**config.mk**
```make
export PLATFORM = ihp-sg13g2
export DESIGN_NAME = uart_rx_packetizer
export DESIGN_NICKNAME = d
export VERILOG_FILES = /design/src/rtl/uart_rx_packetizer.sv
export SDC_FILE = /design/constraint.sdc
export NUM_CORES = 1
export LEC_CHECK = 0
export BUFFER_PORTS_ARGS = -buffer_cell sg13g2_buf_2
export CORE_MARGIN = 25
export CORE_UTILIZATION = 45
export CTS_CLUSTER_SIZE = 5
export DETAILED_ROUTE_END_ITERATION = 6
export GPL_ROUTABILITY_DRIVEN = 0
export PLACE_DENSITY = 0.62
export SYNTH_ARGS = -nofsm -noshare
export SYNTH_HDL_FRONTEND = slang
export SYNTH_SLANG_ARGS = --single-unit
export TNS_END_PERCENT = 5
```
**constraint.sdc**
```tcl
create_clock -name clk_i -period 1.8 [get_ports clk_i]
set_clock_uncertainty 0.1 [all_clocks]
set_input_delay 0.18 -clock clk_i [delete_from_list [all_inputs] [get_ports clk_i]]
set_output_delay 0.18 -clock clk_i [all_outputs]
set_load 0.01 [all_outputs]
```
**src/rtl/uart_rx_packetizer.sv**
```systemverilog
// uart_rx_packetizer
//   Consumes the UART receiver byte stream, hunts for SYNC_BYTE, collects a
//   length-prefixed payload and verifies an 8-bit wrap-around checksum. The
//   checksum is seeded with the length byte. Good frames are buffered and
//   replayed as a valid/ready stream with a last flag. Bad frames are dropped
//   and flagged on frame_err_o.
//
//   Optional feature: define UART_RX_PACKETIZER_TIMEOUT_EN to abort a partial
//   frame after TIMEOUT_CYCLES idle clocks between bytes.
//
// Ports
//   clk_i         system clock
//   rst_n_i       asynchronous active-low reset
//   rx_data_i     byte from the UART receiver
//   rx_data_i_v   one-cycle strobe, rx_data_i valid
//   data_o        payload byte to the core
//   data_o_v      data_o valid
//   data_o_last   high with the final payload byte of a frame
//   data_o_rdy_i  core ready, transfer on data_o_v & data_o_rdy_i
//   frame_err_o   one-cycle pulse: bad length, checksum fail or timeout
//   overrun_o     one-cycle pulse: byte discarded while replaying a frame
module uart_rx_packetizer #(
  parameter int unsigned               DATA_LENGTH    = 8,
  parameter logic [DATA_LENGTH-1:0]    SYNC_BYTE      = 8'hA5,
  parameter int unsigned               MAX_LEN        = 16,
  parameter int unsigned               TIMEOUT_CYCLES = 20000
) (
  input  logic                   clk_i,
  input  logic                   rst_n_i,
  input  logic [DATA_LENGTH-1:0] rx_data_i,
  input  logic                   rx_data_i_v,
  output logic [DATA_LENGTH-1:0] data_o,
  output logic                   data_o_v,
  output logic                   data_o_last,
  input  logic                   data_o_rdy_i,
  output logic                   frame_err_o,
  output logic                   overrun_o
);

  localparam int unsigned CW = $clog2(MAX_LEN + 1);
  localparam int unsigned IW = (MAX_LEN > 1) ? $clog2(MAX_LEN) : 1;
  localparam logic [DATA_LENGTH-1:0] MAX_LEN_B = DATA_LENGTH'(MAX_LEN);

  typedef enum logic [2:0] {
    ST_SYNC,
    ST_LEN,
    ST_PAYLOAD,
    ST_CSUM,
    ST_OUT
  } state_t;

  state_t                 state;
  logic [CW-1:0]          len;
  logic [CW-1:0]          idx;
  logic [CW-1:0]          rd_idx;
  logic [DATA_LENGTH-1:0] csum;
  logic [DATA_LENGTH-1:0] pbuf [MAX_LEN];

  logic [CW-1:0]          len_m1;
  logic [CW-1:0]          rd_nxt;
  logic [DATA_LENGTH-1:0] csum_sum;
  logic                   len_ok;

  assign len_m1   = len - CW'(1);
  assign rd_nxt   = rd_idx + CW'(1);
  assign csum_sum = csum + rx_data_i;
  assign len_ok   = (rx_data_i != '0) && (rx_data_i <= MAX_LEN_B);

`ifdef UART_RX_PACKETIZER_TIMEOUT_EN
  localparam int unsigned TW = (TIMEOUT_CYCLES > 1) ? $clog2(TIMEOUT_CYCLES) : 1;
  logic [TW-1:0] tmo;
  logic          in_frame;
  logic          tmo_hit;

  assign in_frame = (state == ST_LEN) || (state == ST_PAYLOAD) || (state == ST_CSUM);
  assign tmo_hit  = in_frame && !rx_data_i_v && (tmo == TW'(TIMEOUT_CYCLES - 1));
`endif

  // Payload storage; contents are don't-care after reset so no reset term.
  always_ff @(posedge clk_i) begin
    if (state == ST_PAYLOAD && rx_data_i_v) begin
      pbuf[idx[IW-1:0]] <= rx_data_i;
    end
  end

  // Frame FSM with registered outputs.
  always_ff @(posedge clk_i or negedge rst_n_i) begin
    if (!rst_n_i) begin
      state       <= ST_SYNC;
      len         <= '0;
      idx         <= '0;
      rd_idx      <= '0;
      csum        <= '0;
      data_o      <= '0;
      data_o_v    <= 1'b0;
      data_o_last <= 1'b0;
      frame_err_o <= 1'b0;
      overrun_o   <= 1'b0;
`ifdef UART_RX_PACKETIZER_TIMEOUT_EN
      tmo         <= '0;
`endif
    end else begin
      frame_err_o <= 1'b0;
      overrun_o   <= 1'b0;

      case (state)
        ST_SYNC: begin
          if (rx_data_i_v && (rx_data_i == SYNC_BYTE)) begin
            state <= ST_LEN;
          end
        end

        ST_LEN: begin
          if (rx_data_i_v) begin
            if (len_ok) begin
              len   <= CW'(rx_data_i);
              csum  <= rx_data_i;
              idx   <= '0;
              state <= ST_PAYLOAD;
            end else begin
              frame_err_o <= 1'b1;
              state       <= ST_SYNC;
            end
          end
        end

        ST_PAYLOAD: begin
          if (rx_data_i_v) begin
            csum <= csum_sum;
            idx  <= idx + CW'(1);
            if (idx == len_m1) begin
              state <= ST_CSUM;
            end
          end
        end

        ST_CSUM: begin
          if (rx_data_i_v) begin
            if (csum_sum == '0) begin
              // Present the first byte right away so valid rises next cycle.
              state       <= ST_OUT;
              rd_idx      <= '0;
              data_o      <= pbuf[0];
              data_o_v    <= 1'b1;
              data_o_last <= (len == CW'(1));
            end else begin
              frame_err_o <= 1'b1;
              state       <= ST_SYNC;
            end
          end
        end

        ST_OUT: begin
          if (rx_data_i_v) begin
            overrun_o <= 1'b1;
          end
          if (data_o_rdy_i) begin
            if (data_o_last) begin
              data_o_v    <= 1'b0;
              data_o_last <= 1'b0;
              state       <= ST_SYNC;
            end else begin
              rd_idx      <= rd_nxt;
              data_o      <= pbuf[rd_nxt[IW-1:0]];
              data_o_last <= (rd_nxt == len_m1);
            end
          end
        end

        default: state <= ST_SYNC;
      endcase

`ifdef UART_RX_PACKETIZER_TIMEOUT_EN
      // Inter-byte watchdog; overrides the case above when it fires.
      if (rx_data_i_v || !in_frame || tmo_hit) begin
        tmo <= '0;
      end else begin
        tmo <= tmo + TW'(1);
      end
      if (tmo_hit) begin
        frame_err_o <= 1'b1;
        state       <= ST_SYNC;
      end
`endif
    end
  end

endmodule
```
## Word level (Yosys, flattened, before mapping)

Memories as Yosys holds them, arrays and structs flattened.
Index checks and enable logic that the tools add are counted.
Widths: inputs -> output; s select.

- Bits in registers: 38
- RAM bits: 128
- Bits of input ports: 12
- Output and inout bits: 12
- Word-level logic and storage cells: 95
- Memories: 1

Memories:

| name | words | bits a word | rd ports | clocked after memory_dff | wr ports | line | source |
|---|---|---|---|---|---|---|---|
| pbuf | 16 | 8 | 2 | 0 | 1 | 57 | `logic [DATA_LENGTH-1:0] pbuf [MAX_LEN];` |

- Add/subtract/negate cells: 4
- Magnitude comparators: 1
- Equality and inequality tests: 18
- Muxes and demuxes: 47
- Reduce and logical (&&, ||, !) cells: 14

Operators with widths:

| kind | number |
|---|---|
| $mux 8 | 7 |
| $mux 5 | 7 |
| $pmux 8 s2 | 2 |
| $mux 3 | 8 |
| $pmux 5 s2 | 2 |
| $ne 2x2->1 const B | 9 |
| $mux 1 | 16 |
| $pmux 3 s5 | 1 |
| $add 5x1->5 const B | 2 |
| $eq 5x5->1 | 2 |
| $reduce_and 5->1 | 2 |
| $add 8x8->8 | 1 |
| $eq 8x8->1 const B | 1 |
| $le 8x5->1 const B | 1 |
| $logic_not 8->1 | 1 |
| $reduce_and 4->1 | 2 |
| $reduce_bool 8->1 | 1 |
| $reduce_and 7->1 | 1 |
| $eq 3x2->1 const B | 2 |
| $pmux 1 s2 | 3 |
| $eq 5x1->1 const B | 1 |
| $sub 5x1->5 const B | 1 |
| $reduce_bool 2->1 | 2 |
| $eq 3x1->1 const B | 1 |
| other kinds (6) | 8 |

## Longest topological paths before layout

Gate-level depths: netlist of the first run.

- Depth in word-level cells: 5
- Depth in mapped cells: 12
- Gate-level depth less buffers: 8

## Worst setup path before layout of the first run

No wires, ideal clock.

- Kind: register to register
- From: reg csum[1]
- To: reg data_o[0]
- Setup time: 0.122 ns
- Arrival: 1.728 ns
- Data required time: 1.578 ns
- Path slack: -0.150 ns
- Stages on the path, launching flop included: 13
- Path buffers: 4
- Clock period less this slack: 1.950 ns
- Cell sequence: dfrbpq_1 buf_8 nand3_1 a221oi_1 buf_4 a221oi_1 buf_4 mux2_1 a221oi_1 nand2_2 o21ai_1 buf_8 mux2_1

- Longest elaborated chain between the ends: 4

RTL lines:

| item | line | source |
|---|---|---|
| from (decl) | 56 | `logic [DATA_LENGTH-1:0] csum;` |
| from (signal assigned) | 117 | `csum <= rx_data_i;` |
| from (signal assigned) | 129 | `csum <= csum_sum;` |
| $add 8x8->8 | 66 | `assign csum_sum = csum + rx_data_i;` |
| $logic_not 8->1 | 139 | `if (csum_sum == '0) begin` |
| $ne 2x2->1 (no source line) | -- |  |
| $reduce_and 5->1 (no source line) | -- |  |
| to (signal assigned) | 143 | `data_o <= pbuf[0];` |
| to (signal assigned) | 164 | `data_o <= pbuf[rd_nxt[IW-1:0]];` |
| to (decl) | 32 | `output logic [DATA_LENGTH-1:0] data_o,` |

Every way passes these cells.
A chain may end at the register's enable or synchronous reset.

## Worst setup path in the final report of the first run

- From: reg csum[2]
- To: reg data_o[0]

Same word-level chain as after synthesis.

==> results.rst, run 1 <==
.. list-table::
   :header-rows: 1

   * - Metric
     - Value
   * - Run status
     - finished with violations
   * - Violated checks
     - max-fanout violations, negative setup slack
   * - Critical path peak fanout
     - 8
   * - Design Area, Final
     - 0.0189 mm²
   * - Tightest Pin Transition
     - 0.304 ns
   * - Fmax
     - about 0.54 GHz
   * - Global-route wire length before repair
     - 44,700 µm
   * - Floorplan die width
     - around 240 µm
   * - Number of max-fanout violations in the final report
     - 1
   * - Synthesis Warnings
     - 1
   * - Clock latency on the worst-skew pair
     - ~0.37 ns
   * - Synthesized instance count
     - 779
   * - Detail Placement HPWL
     - 21,600 µm
   * - Total power draw
     - 0.00992 W
   * - Detail-routed via count per cell
     - 5.93
   * - Final worst-path cycle share
     - 1.03
   * - Maximum number of pins on one net before global-route repair
     - 17
   * - Total Routed Length
     - 28,300 µm
   * - Startpoint type of the worst setup path
     - register
   * - CTS root buffer
     - sg13g2_buf_8
   * - Area after detailed placement
     - approximately 0.017 mm²
   * - DRC
     - 0
   * - Hold Vio Cnt, Final
     - 0
   * - Critical path class
     - register to register
   * - Remaining global-route overflow
     - 0
   * - Average detailed-routed wire length per instance
     - 26.8 µm
   * - Deepest clock path buffer count
     - 3
   * - Post-layout nets
     - 1,064
   * - RSZ-0062 raised after global routing
     - true
   * - Critical path endpoint category
     - register
   * - Total die area
     - between 0.05 and 0.06 mm²
   * - Well-Tap Cells
     - 0
   * - Number of synthesized register bits
     - 166
   * - Floorplan core area
     - 0.0345 mm²
   * - Number of antenna violations at the first check in global routing
     - 0
   * - Distinct cells, synth
     - 34
   * - # fillers
     - between 1,500 and 2,000
   * - Overall fraction of global-route tracks in use
     - 0.0696
   * - Antenna violation net count after detailed routing
     - 0
   * - Metal4 usage in global routing
     - 0.00227
   * - Static leakage
     - approximately 1100 nW
   * - Part of the Yosys area used for sequential elements
     - 0.518
   * - Final setup slack of the worst path
     - -0.0622 ns
   * - IO buf count
     - 23
   * - DRT iter0 DRCs
     - 270
   * - Metal2 track demand over resource
     - 0.156
   * - Number of ports placed on the die boundary
     - 24
   * - Clock transition at the register clock pins on the worst setup and hold paths after CTS
     - 0.03 ns
   * - Number of global-route vias before repair
     - 6,721
   * - Endpoints failing setup
     - 12
   * - CTS tree
     - done
   * - Floorplan die height
     - roughly 240 µm
   * - DR vias
     - 6,260
   * - Sinks on the clock net
     - 166
   * - Endpoint required time on the critical path
     - between 1.5 and 2 ns
   * - Power per cell area
     - roughly 520 mW/mm²
   * - Setup slack at placement
     - -0.132 ns
   * - Peak supply drop
     - about 0.0059 V
   * - Most used routing layer
     - Metal2
   * - Hold WC Path Type
     - primary input to register
   * - H-tree depth reported by CTS
     - 5
   * - Final slew viol count
     - 0
   * - Max-capacitance violation count
     - 0
   * - Leading cell types in the layout, fill and taps excluded
     - sg13g2_dfrbpq_1, sg13g2_tiehi, sg13g2_mux2_1
   * - Commonest non-fill, non-tap cell in the layout
     - sg13g2_dfrbpq_1
   * - Effective utilization at floorplan
     - 0.455
   * - Antenna diode count
     - 0
   * - Slew headroom
     - 0.879
   * - CTS buffer count
     - 49
   * - Post-synth design cell area
     - 0.0157 mm²
   * - Metal3 usage in global routing
     - 0.124
   * - Synth Area per Inst
     - 20.1 µm²
   * - Standard-cell rows
     - 49
   * - Minimum clock period
     - 1.86 ns
   * - Commonest register cell after synthesis
     - sg13g2_dfrbpq_1
   * - Fraction of final layout cells sized beyond drive strength 1
     - 0.106
   * - Synth-to-Final Area Change
     - 20.6%
   * - DRT Pass-1 Iters
     - 4
   * - Worst Path Arrival
     - 2.01 ns
==> metal layers <==
| metal | up-vias | wire (µm) |
|---|---|---|
| Metal4 | 0 | 737 |
| Metal1 | 3324 | - |
| Metal5 | - | 0 |
| Metal3 | 98 | 13800 |
| Metal2 | 2838 | 13800 |
==> state kept, by name, indices dropped and copies added (netlist names) <==
| name | cells |
|---|---|
| idx | 5 |
| len | 5 |
| state | 3 |
| pbuf | 128 |
| data_o_last | 1 |
| csum | 8 |
| overrun_o | 1 |
| data_o_v | 1 |
| data_o | 8 |
| rd_idx | 5 |
| frame_err_o | 1 |
==> cell type report <==
class	count	area (µm²)	area share
Sequential cell	166	8140	0.430
Timing Repair Buffer	171	1400	0.0737
Inverter	25	136	0.00719
Tie cell	128	929	0.0491
Multi-Input combinational cell	511	6800	0.359
Clock buffer	49	1500	0.0795
Clock inverter	6	32.7	0.00173
==> where the power goes <==
group          switching [W]  internal, W  total, W
clock                0.00122      0.00264   0.00387
sequential         0.0000423      0.00506   0.00510
combinational       0.000445     0.000509  0.000954
total                0.00171      0.00821   0.00992
==> logic make-up (layout without fill, tap and decap cells) <==
family	count (synthesis)	after routing	synth area share
AND/OR/NAND/NOR	214	214	0.118
flip-flops	166	166	0.518
multiplexers	150	150	0.213
AO/OA/AOI/OAI	118	118	0.0744
buffers and inverters	101	251	0.0490
XOR/XNOR	29	29	0.0268
other	1	128	0.000462
==> critical path: stages (launching register included) <==
cell,delay [ns]
sg13g2_dfrbpq_2,0.20
sg13g2_a21oi_1,0.08
sg13g2_a221oi_1,0.10
sg13g2_a221oi_1,0.18
sg13g2_buf_2,0.14
sg13g2_mux2_1,0.17
sg13g2_a221oi_1,0.15
sg13g2_buf_2,0.13
sg13g2_nand2_2,0.04
sg13g2_o21ai_1,0.09
sg13g2_buf_2,0.11
sg13g2_buf_8,0.09
sg13g2_mux2_1,0.15
==> worst paths after layout <==
| check | to | cells past startpoint | start | slack (ns) |
|---|---|---|---|---|
| worst max-delay path | data_o[0]$_DFFE_PN0P_ | 12 | csum[2]$_DFFE_PN0P_ | -0.06 |
| worst min-delay path | pbuf[11][7]$_DFFE_PP_ | 3 | rx_data_i[7] | 0.08 |
| worst max register to register | data_o[0]$_DFFE_PN0P_ | 12 | csum[2]$_DFFE_PN0P_ | -0.06 |
| worst min register to register | pbuf[11][1]$_DFFE_PP_ | 2 | pbuf[11][1]$_DFFE_PP_ | 0.18 |
| max in group asynchronous | idx[1]$_DFFE_PN0P_ | 4 | rst_n_i | 0.83 |
| min in group asynchronous | rd_idx[4]$_DFFE_PN0P_ | 2 | rst_n_i | 0.31 |
==> cell usage after synthesis, drive strengths merged, types with 14 or more instances <==
cell,number,area (µm²)
inv,25,136
o21ai,72,653
mux4,31,1180
nand2b,17,154
a221oi,14,203
buf,76,633
mux2,119,2160
a21oi,25,232
nand2,73,537
nor3,18,163
xnor2,20,290
nor2,38,279
dfrbpq,166,8130
==> repair_timing <==
item | in CTS | in global routing
hold buffers | 3 | 0
resized for setup | 4 | 5
setup endpoints to repair | 12 | 21
setup buffers | 2 | 4
endpoints found under the hold margin | 6 | 0
pin swaps | 5 | 8
==> stage by stage <==
step	std cells	TNS [ns]	util	hold slack (ns)
after floorplan	906	-1.25	-	0.162
after global placement	993	-1.26	0.501	0.171
after detailed placement	993	-1.69	0.501	0.177
after CTS	1053	-0.648	0.548	0.0633
after global routing	1056	-2.29	0.549	0.0782
final	1056	-0.621	0.549	0.0823
Power figures use the tool's default switching activity.
==> run 2: changes to the inputs <==
- ABC_AREA: not set -> 1
==> results.rst, run 2 <==
.. list-table::
   :header-rows: 1

   * - Metric
     - Value
   * - Run status
     - finished with violations
   * - Violated checks
     - max-fanout violations
   * - Synth-to-Final Area Change
     - 24.0%
   * - Fraction of final layout cells sized beyond drive strength 1
     - 0.157 (+0.0506)
   * - Clock latency on the worst-skew pair
     - 0.37 ns (about the same)
   * - Sw frac
     - 0.224 (+0.0521)
   * - Number of cells in the finished layout apart from fillers
     - 1,194 (+13%)
   * - Remaining global-route overflow
     - 0 (unchanged)
   * - Number of max-fanout violations in the final report
     - 1 (unchanged)
   * - Commonest non-fill, non-tap cell in the layout
     - sg13g2_nand2_1
   * - Worst-path cell with the longest stage delay
     - sg13g2_dlygate4sd3_1
   * - Commonest register cell after synthesis
     - sg13g2_dfrbpq_1
   * - Final worst-path cycle share
     - 0.975 (-0.0597)
   * - Sinks on the clock net
     - 166 (unchanged)
   * - Worst path depth
     - 19 (+7)
   * - Static leakage
     - 964 nW (-11%)
   * - Setup slack at placement
     - 0.0195 ns (+0.152 ns)
   * - Total die area
     - 0.0534 mm² (-4.7%)
   * - DR vias
     - 6,929 (+11%)
   * - Hold depth
     - 4 (+1)
   * - Clock transition at the register clock pins on the worst setup and hold paths after CTS
     - 0.03 ns (about the same)
   * - Xor and xnor fraction of the mapped netlist area
     - 0.0275 (+0.000721)
   * - Well-Tap Cells
     - 0 (unchanged)
   * - Number of synthesized register bits
     - 166 (unchanged)
   * - Main combinational cell family by area after synthesis
     - simple AND/OR/NAND/NOR gates
   * - Endpoint required time on the critical path
     - 1.95 ns (about the same)
   * - Antenna violation net count after detailed routing
     - 0 (unchanged)
   * - Proportion of power drawn by flip-flops and latches
     - 0.552 (+0.038)
   * - Critical path class
     - primary input to register
   * - Multiplexer fraction of the synthesized cell area
     - 0 (-0.213)
   * - Synth Area per Inst
     - 16.4 µm² (-19%)
   * - CTS tree
     - done
   * - CTS buffer count
     - 49 (unchanged)
   * - Combinational fraction of design power
     - 0.162 (+0.066)
   * - Power spent charging and discharging nets
     - 0.00304 W (+78%)
   * - Number of antenna violations at the first check in global routing
     - 0 (unchanged)
   * - Longest individual stage delay on the worst path
     - 0.38 ns (+0.18 ns)
   * - Slew headroom
     - 0.884 (+0.00498)
   * - Leading cell types in the layout, fill and taps excluded
     - sg13g2_nand2_1, sg13g2_dfrbpq_1, sg13g2_o21ai_1
   * - Total Routed Length
     - 30,500 µm (+7.7%)
   * - Minimum clock period
     - 1.75 ns (-0.108 ns)
   * - Detail-routed via count per cell
     - 5.80 (-2.1%)
   * - Design Area, Final
     - 0.0183 mm² (-3.3%)
   * - Floorplan die height
     - 231 µm (-2.4%)
   * - Post-layout nets
     - 1,202 (+13%)
   * - Critical path peak fanout
     - 8 (unchanged)
   * - Detail Placement HPWL
     - 23,200 µm (+7.8%)
   * - Max reg flops
     - 128 (unchanged)
   * - Internal cell power
     - 0.0105 W (+28%)
   * - Reg-to-reg setup timing slack
     - 0.09 ns (+0.15 ns)
   * - Sum of buffers and inverters on the critical path
     - 5 (+1)
   * - Distinct cells, synth
     - 32 (-5.9%)
   * - Power per cell area
     - 740 mW/mm² (+41%)
   * - Post-synthesis share of cell area spent on and, or, nand and nor gates
     - 0.212 (+0.0937)
   * - DRT Pass-1 Iters
     - 4 (unchanged)
   * - Endpoints failing setup
     - 0 (-12)
   * - Floorplan die width
     - 231 µm (-2.4%)
   * - Peak supply drop
     - 0.0210 V (+260%)
   * - Startpoint type of the worst setup path
     - primary input
   * - Fraction of the mapped netlist area in compound gates
     - 0.150 (+0.0752)
   * - First element of the critical path
     - rx_data_i[0]
   * - Number of ports placed on the die boundary
     - 24 (unchanged)
   * - Floorplan core area
     - 0.0321 mm² (-7.0%)
   * - Critical register-to-register path startpoint
     - csum[1]$_DFFE_PN0P_
   * - Tightest Pin Transition
     - 0.291 ns (-0.0125 ns)
   * - CTS root buffer
     - sg13g2_buf_8
   * - Overall fraction of global-route tracks in use
     - 0.0760 (+0.00645)
   * - Hold Vio Cnt, Final
     - 0 (unchanged)
   * - Worst Path Arrival
     - 1.91 ns (-0.10 ns)
   * - Number of setup buffers added after CTS
     - 0 (-2)
   * - Hold path startpoint
     - rx_data_i[3]
   * - Most common cell type on the critical path
     - sg13g2_nand2_2
   * - Post-synthesis cell type with the largest combined area
     - sg13g2_dfrbpq_1
   * - CP delay by family, top
     - simple AND/OR/NAND/NOR gates
   * - Global-route wire length before repair
     - 47,300 µm (+5.7%)
   * - # fillers
     - 1,769 (-3.3%)
   * - Maximum number of pins on one net before global-route repair
     - 17 (unchanged)
   * - RR Endpoint
     - data_o[0]$_DFFE_PN0P_
   * - Proportion of netlist area held by the largest area contributor
     - 0.551 (+0.0329)
   * - Synthesis Warnings
     - 1 (unchanged)
   * - Deepest clock path buffer count
     - 3 (unchanged)
   * - Critical path endpoint category
     - register
   * - Hold WC Path Type
     - primary input to register
   * - Post-placement cell count
     - 1,131 (+14%)
   * - Fmax
     - 0.570 GHz (+6.1%)
   * - Clock power share
     - 0.286 (-0.104)
   * - Final slew viol count
     - 0 (unchanged)
   * - Average detailed-routed wire length per instance
     - 25.5 µm (-4.8%)
   * - Terminating pin of the worst hold path
     - len[3]$_DFFE_PN0P_
   * - Top area cells in the synthesized netlist
     - sg13g2_dfrbpq_1, sg13g2_nand2_1, sg13g2_o21ai_1
   * - Area after detailed placement
     - 0.0165 mm² (-4.3%)
   * - Max-capacitance violation count
     - 0 (unchanged)
   * - H-tree depth reported by CTS
     - 5 (unchanged)
   * - Post-synth design cell area
     - 0.0148 mm² (-6.0%)
   * - Standard-cell rows
     - 47 (-4.1%)
   * - Effective utilization at floorplan
     - 0.460 (+0.00530)
   * - DRC
     - 0 (unchanged)
   * - IO buf count
     - 23 (unchanged)
   * - Number of global-route vias before repair
     - 7,098 (+5.6%)
   * - Most frequent cell after synthesis
     - sg13g2_nand2_1
   * - Part of the Yosys area used for sequential elements
     - 0.551 (+0.0329)
   * - Most common library cells after synthesis
     - sg13g2_nand2_1, sg13g2_dfrbpq_1, sg13g2_o21ai_1, sg13g2_a22oi_1, sg13g2_nand2_2
   * - Cell depth of the worst flop-to-flop path
     - 17 (+5)
   * - DRT iter0 DRCs
     - 292 (+8.1%)
   * - RSZ-0062 raised after global routing
     - true
   * - Synthesized instance count
     - 900 (+16%)
   * - Final setup slack of the worst path
     - 0.0454 ns (+0.108 ns)
   * - Worst-path cell chain
     - dlygate4sd3_1 > buf_8 > nand2_2 > inv_2 > a21oi_2 > nand2_2 > nand3_1 > nand2_2 > nand2_2 > nand2_2 > xnor2_1 > nand3b_1 > nor2_2 > nand2_2 > nand2_2 > buf_2 > buf_8 > nand4_1 > nand2_2
   * - Antenna diode count
     - 0 (unchanged)
[run 2: cell types whose count changed after synthesis, moves of 13 or more]
cell / previous run / this run
sg13g2_a22oi_1: 5 / 51
sg13g2_buf_1: 67 / 27
sg13g2_inv_1: 25 / 38
sg13g2_mux2_1: 119 / 0
sg13g2_mux4_1: 31 / 0
sg13g2_nand2_1: 71 / 205
sg13g2_nand2_2: 2 / 47
sg13g2_nand2b_1: 17 / 4
sg13g2_nand3_1: 13 / 26
sg13g2_nand4_1: 8 / 28
sg13g2_o21ai_1: 72 / 147
[run 2: worst min-delay path, cell delays in order]
cell	delay (ns)
sg13g2_buf_2	0.09
sg13g2_buf_1	0.11
sg13g2_nand2_1	0.05
sg13g2_o21ai_1	0.04
[run 2: final cells by class]
cell class | count | area [µm²] | share of cell area
flip-flops and latches | 166 | 8130 | 0.444
inverters | 44 | 261 | 0.0143
clock inverters | 6 | 32.7 | 0.00178
clock buffers | 49 | 1500 | 0.0822
tie cells | 128 | 929 | 0.0507
repair buffers | 169 | 1620 | 0.0883
multi-input cells | 632 | 5830 | 0.318
[run 2: kinds of logic (layout without fill, tap and decap cells)]
| family | Yosys count | count (layout) |
|---|---|---|
| AO/OA/AOI/OAI | 230 | 230 |
| XOR/XNOR | 28 | 28 |
| buffers and inverters | 101 | 268 |
| flip-flops | 166 | 166 |
| other | 1 | 128 |
| AND/OR/NAND/NOR | 374 | 374 |
[run 2: metrics by stage]
step | hold slack (ns) | TNS (ns) | utilization | total power, W
after global routing | 0.0173 | -0.305 | 0.571 | 0.0141
final | 0.0413 | 0 | 0.571 | 0.0135
after detailed placement | 0.179 | 0 | 0.516 | 0.00962
after global placement | 0.178 | 0 | 0.516 | 0.00955
after CTS | 0.000574 | 0 | 0.568 | 0.0135
after floorplan | 0.166 | 0 | - | 0.00896
[run 2: power by group through the flow]
stage / combinational, W / sequential [W] / clock [W]
after CTS: 0.00214 / 0.00748 / 0.00391
after floorplan: 0.00161 / 0.00735 / 0
after detailed placement: 0.00211 / 0.00752 / 0
after global placement: 0.00205 / 0.00750 / 0
after global routing: 0.00247 / 0.00758 / 0.00408
final: 0.00219 / 0.00748 / 0.00388
[run 2: layer usage]
layer	global-route usage	wire length [µm]	vias to the layer above
Metal1	-	-	3643
Metal2	0.173	15100	3185
Metal3	0.134	14600	99
Metal4	0.000241	700	2
Metal5	0	18	-
[run 2: worst max-delay path by stage]
stage                                       end  slack [ns]
final                     data_o[0]$_DFFE_PN0P_        0.05
after global routing       data_o_v$_DFFE_PN0P_       -0.04
after CTS                 frame_err_o$_DFF_PN0_        0.01
after detailed placement  data_o[4]$_DFFE_PN0P_        0.02
after global placement    data_o[7]$_DFFE_PN0P_        0.06
after floorplan           data_o[0]$_DFFE_PN0P_        0.25
[run 2: repair_timing]
item | 4_1_cts | 5_1_grt
hold buffers | 8 | 1
setup endpoints to repair | 0 | 23
hold endpoints to repair | 14 | 1
gates resized for setup | 0 | 16
==> run 3: changes to the inputs <==
- GPL_TIMING_DRIVEN: not set -> 0
==> results.rst, run 3 (same netlist as run 2, synthesis figures left out) <==
.. list-table::
   :header-rows: 1

   * - Metric
     - Value
   * - Violated checks
     - max-fanout violations, negative setup slack
   * - Fraction of final layout cells sized beyond drive strength 1
     - 0.185 (+0.0280)
   * - Run status
     - finished with violations
   * - Remaining global-route overflow
     - 0 (unchanged)
   * - Global-route wire length before repair
     - 51,600 µm (+9.1%)
   * - Startpoint type of the worst setup path
     - register
   * - Critical path class
     - register to register
   * - Floorplan die width
     - 231 µm (unchanged)
   * - Leading cell types in the layout, fill and taps excluded
     - sg13g2_nand2_1, sg13g2_dfrbpq_1, sg13g2_o21ai_1
   * - DRT iter0 DRCs
     - 340 (+16%)
   * - Slew headroom
     - 0.878 (-0.00576)
   * - DR vias
     - 7,071 (+2.0%)
   * - CTS root buffer
     - sg13g2_buf_8
   * - CTS tree
     - done
   * - Final setup slack of the worst path
     - -0.0118 ns (-0.0571 ns)
   * - DRT Pass-1 Iters
     - 4 (unchanged)
   * - Setup slack at placement
     - -0.584 ns (-0.603 ns)
   * - Critical path peak fanout
     - 7 (-1)
   * - Floorplan die height
     - 231 µm (unchanged)
   * - Standard-cell rows
     - 47 (unchanged)
   * - Minimum clock period
     - 1.81 ns (+0.0571 ns)
   * - Hold WC Path Type
     - primary input to asynchronous set/reset pin
   * - Effective utilization at floorplan
     - 0.460 (unchanged)
   * - Endpoints failing setup
     - 1 (+1)
   * - Number of antenna violations at the first check in global routing
     - 0 (unchanged)
   * - IO buf count
     - 19 (-17%)
   * - Peak supply drop
     - 0.00869 V (-59%)
   * - Number of ports placed on the die boundary
     - 24 (unchanged)
   * - Final worst-path cycle share
     - 1.01 (+0.0317)
   * - Number of global-route vias before repair
     - 7,098 (unchanged)
   * - Number of max-fanout violations in the final report
     - 1 (unchanged)
   * - Tightest Pin Transition
     - 0.306 ns (+0.0145 ns)
   * - Floorplan core area
     - 0.0321 mm² (unchanged)
   * - RSZ-0062 raised after global routing
     - true
   * - Endpoint required time on the critical path
     - 1.95 ns (about the same)
   * - Synth-to-Final Area Change
     - 25.1%
   * - Total power draw
     - 0.0137 W (+1.3%)
   * - Detail Placement HPWL
     - 25,800 µm (+11%)
   * - Clock latency on the worst-skew pair
     - 0.38 ns (about the same)
   * - Worst Path Arrival
     - 1.96 ns (+0.05 ns)
   * - Max reg flops
     - 128 (unchanged)
   * - Hold Vio Cnt, Final
     - 0 (unchanged)
   * - Total die area
     - 0.0534 mm² (unchanged)
   * - Max-capacitance violation count
     - 0 (unchanged)
   * - Clock transition at the register clock pins on the worst setup and hold paths after CTS
     - 0.03 ns (about the same)
   * - Antenna violation net count after detailed routing
     - 0 (unchanged)
   * - Deepest clock path buffer count
     - 3 (unchanged)
   * - Critical path endpoint category
     - register
   * - Maximum number of pins on one net before global-route repair
     - 17 (unchanged)
   * - Average detailed-routed wire length per instance
     - 28.9 µm (+13%)
   * - Final slew viol count
     - 0 (unchanged)
   * - Fmax
     - 0.552 GHz (-3.2%)
   * - CTS buffer count
     - 49 (unchanged)
   * - Power per cell area
     - 743 mW/mm² (+0.38%)
   * - Post-layout nets
     - 1,194 (-0.67%)
   * - H-tree depth reported by CTS
     - 5 (unchanged)
   * - Sinks on the clock net
     - 166 (unchanged)
   * - Well-Tap Cells
     - 0 (unchanged)
   * - Antenna diode count
     - 0 (unchanged)
   * - Overall fraction of global-route tracks in use
     - 0.0849 (+0.00887)
   * - Total Routed Length
     - 34,300 µm (+13%)
   * - Static leakage
     - 962 nW (-0.17%)
   * - Commonest non-fill, non-tap cell in the layout
     - sg13g2_nand2_1
   * - DRC
     - 0 (unchanged)
   * - Detail-routed via count per cell
     - 5.96 (+2.7%)
[run 3: cell count changes in the layout (fill, tap and decap cells not counted), moves of 4 or more]
cell and change:
sg13g2_buf_2 +5, sg13g2_buf_1 -28, sg13g2_a21oi_1 -6, sg13g2_buf_4 +13
sg13g2_a21oi_2 +6, sg13g2_inv_1 -5, sg13g2_inv_2 +4
[run 3: worst paths after layout]
path / startpoint / end / slack, ns / depth (start not counted)
setup reg to reg: rd_idx[0]$_DFFE_PN0P_ / data_o[3]$_DFFE_PN0P_ / -0.01 / 12
hold reg to reg: data_o[4]$_DFFE_PN0P_ / data_o[4]$_DFFE_PN0P_ / 0.18 / 2
max in group asynchronous: rst_n_i / idx[0]$_DFFE_PN0P_ / 1.11 / 4
hold / removal: rst_n_i / idx[4]$_DFFE_PN0P_ / 0.04 / 2
setup / recovery: rd_idx[0]$_DFFE_PN0P_ / data_o[3]$_DFFE_PN0P_ / -0.01 / 12
min in group clk_i: rx_data_i[0] / frame_err_o$_DFF_PN0_ / 0.06 / 5
[run 3: stage by stage]
step,instances,utilization,cell area (µm²),setup TNS [ns],hold WS [ns]
global route,1186,0.576,18500,-2.06,0.0491
CTS,1182,0.572,18400,0,0.0399
global placement,1046,0.494,15900,-2.56,0.175
finish,1186,0.576,18500,-0.0118,0.0378
detailed placement,1101,0.507,16300,-17.83,0.177
floorplan,1027,-,15700,0,0.166
[run 3: routing by layer]
metal   vias up  GRT usage  wire, µm
Metal3      179      0.146     16400
Metal1     3641          -         -
Metal2     3249      0.198     16800
Metal5        -          0        13
Metal4        2   0.000401      1070
[run 3: timing repair]
action | CTS | global route
setup endpoints to repair | 112 | 85
pin swaps | 21 | 4
resized for setup | 48 | 26
hold endpoints to repair | 14 | 0
setup buffers | 16 | 6
hold buffers | 10 | 0
gates cloned | 0 | 0
[run 3: critical path, stage by stage, from the launching register on]
cell	delay, ns
sg13g2_dfrbpq_1	0.17
sg13g2_buf_4	0.12
sg13g2_nand2_2	0.10
sg13g2_buf_1	0.09
sg13g2_nor2b_1	0.09
sg13g2_xor2_1	0.11
sg13g2_inv_1	0.14
sg13g2_nor2_1	0.09
sg13g2_inv_2	0.14
sg13g2_a21oi_1	0.12
sg13g2_nor3_2	0.20
sg13g2_nand4_1	0.15
sg13g2_nand2_2	0.06
[run 3: cell type report]
cell class,count,area (µm²)
plain buffers,57,640
clock buffers,49,1500
clock inverters,6,32.7
fillers,1742,13600
inverters,44,274
multi-input cells,632,5870
flip-flops and latches,166,8130
tie cells,128,929
repair buffers,104,1080
[run 3: power breakdown]
group	internal [W]	total [W]	switching, W
registers	0.00694	0.00748	0.000537
clock network	0.00265	0.00389	0.00125
logic	0.000986	0.00235	0.00136
total	0.0106	0.0137	0.00314
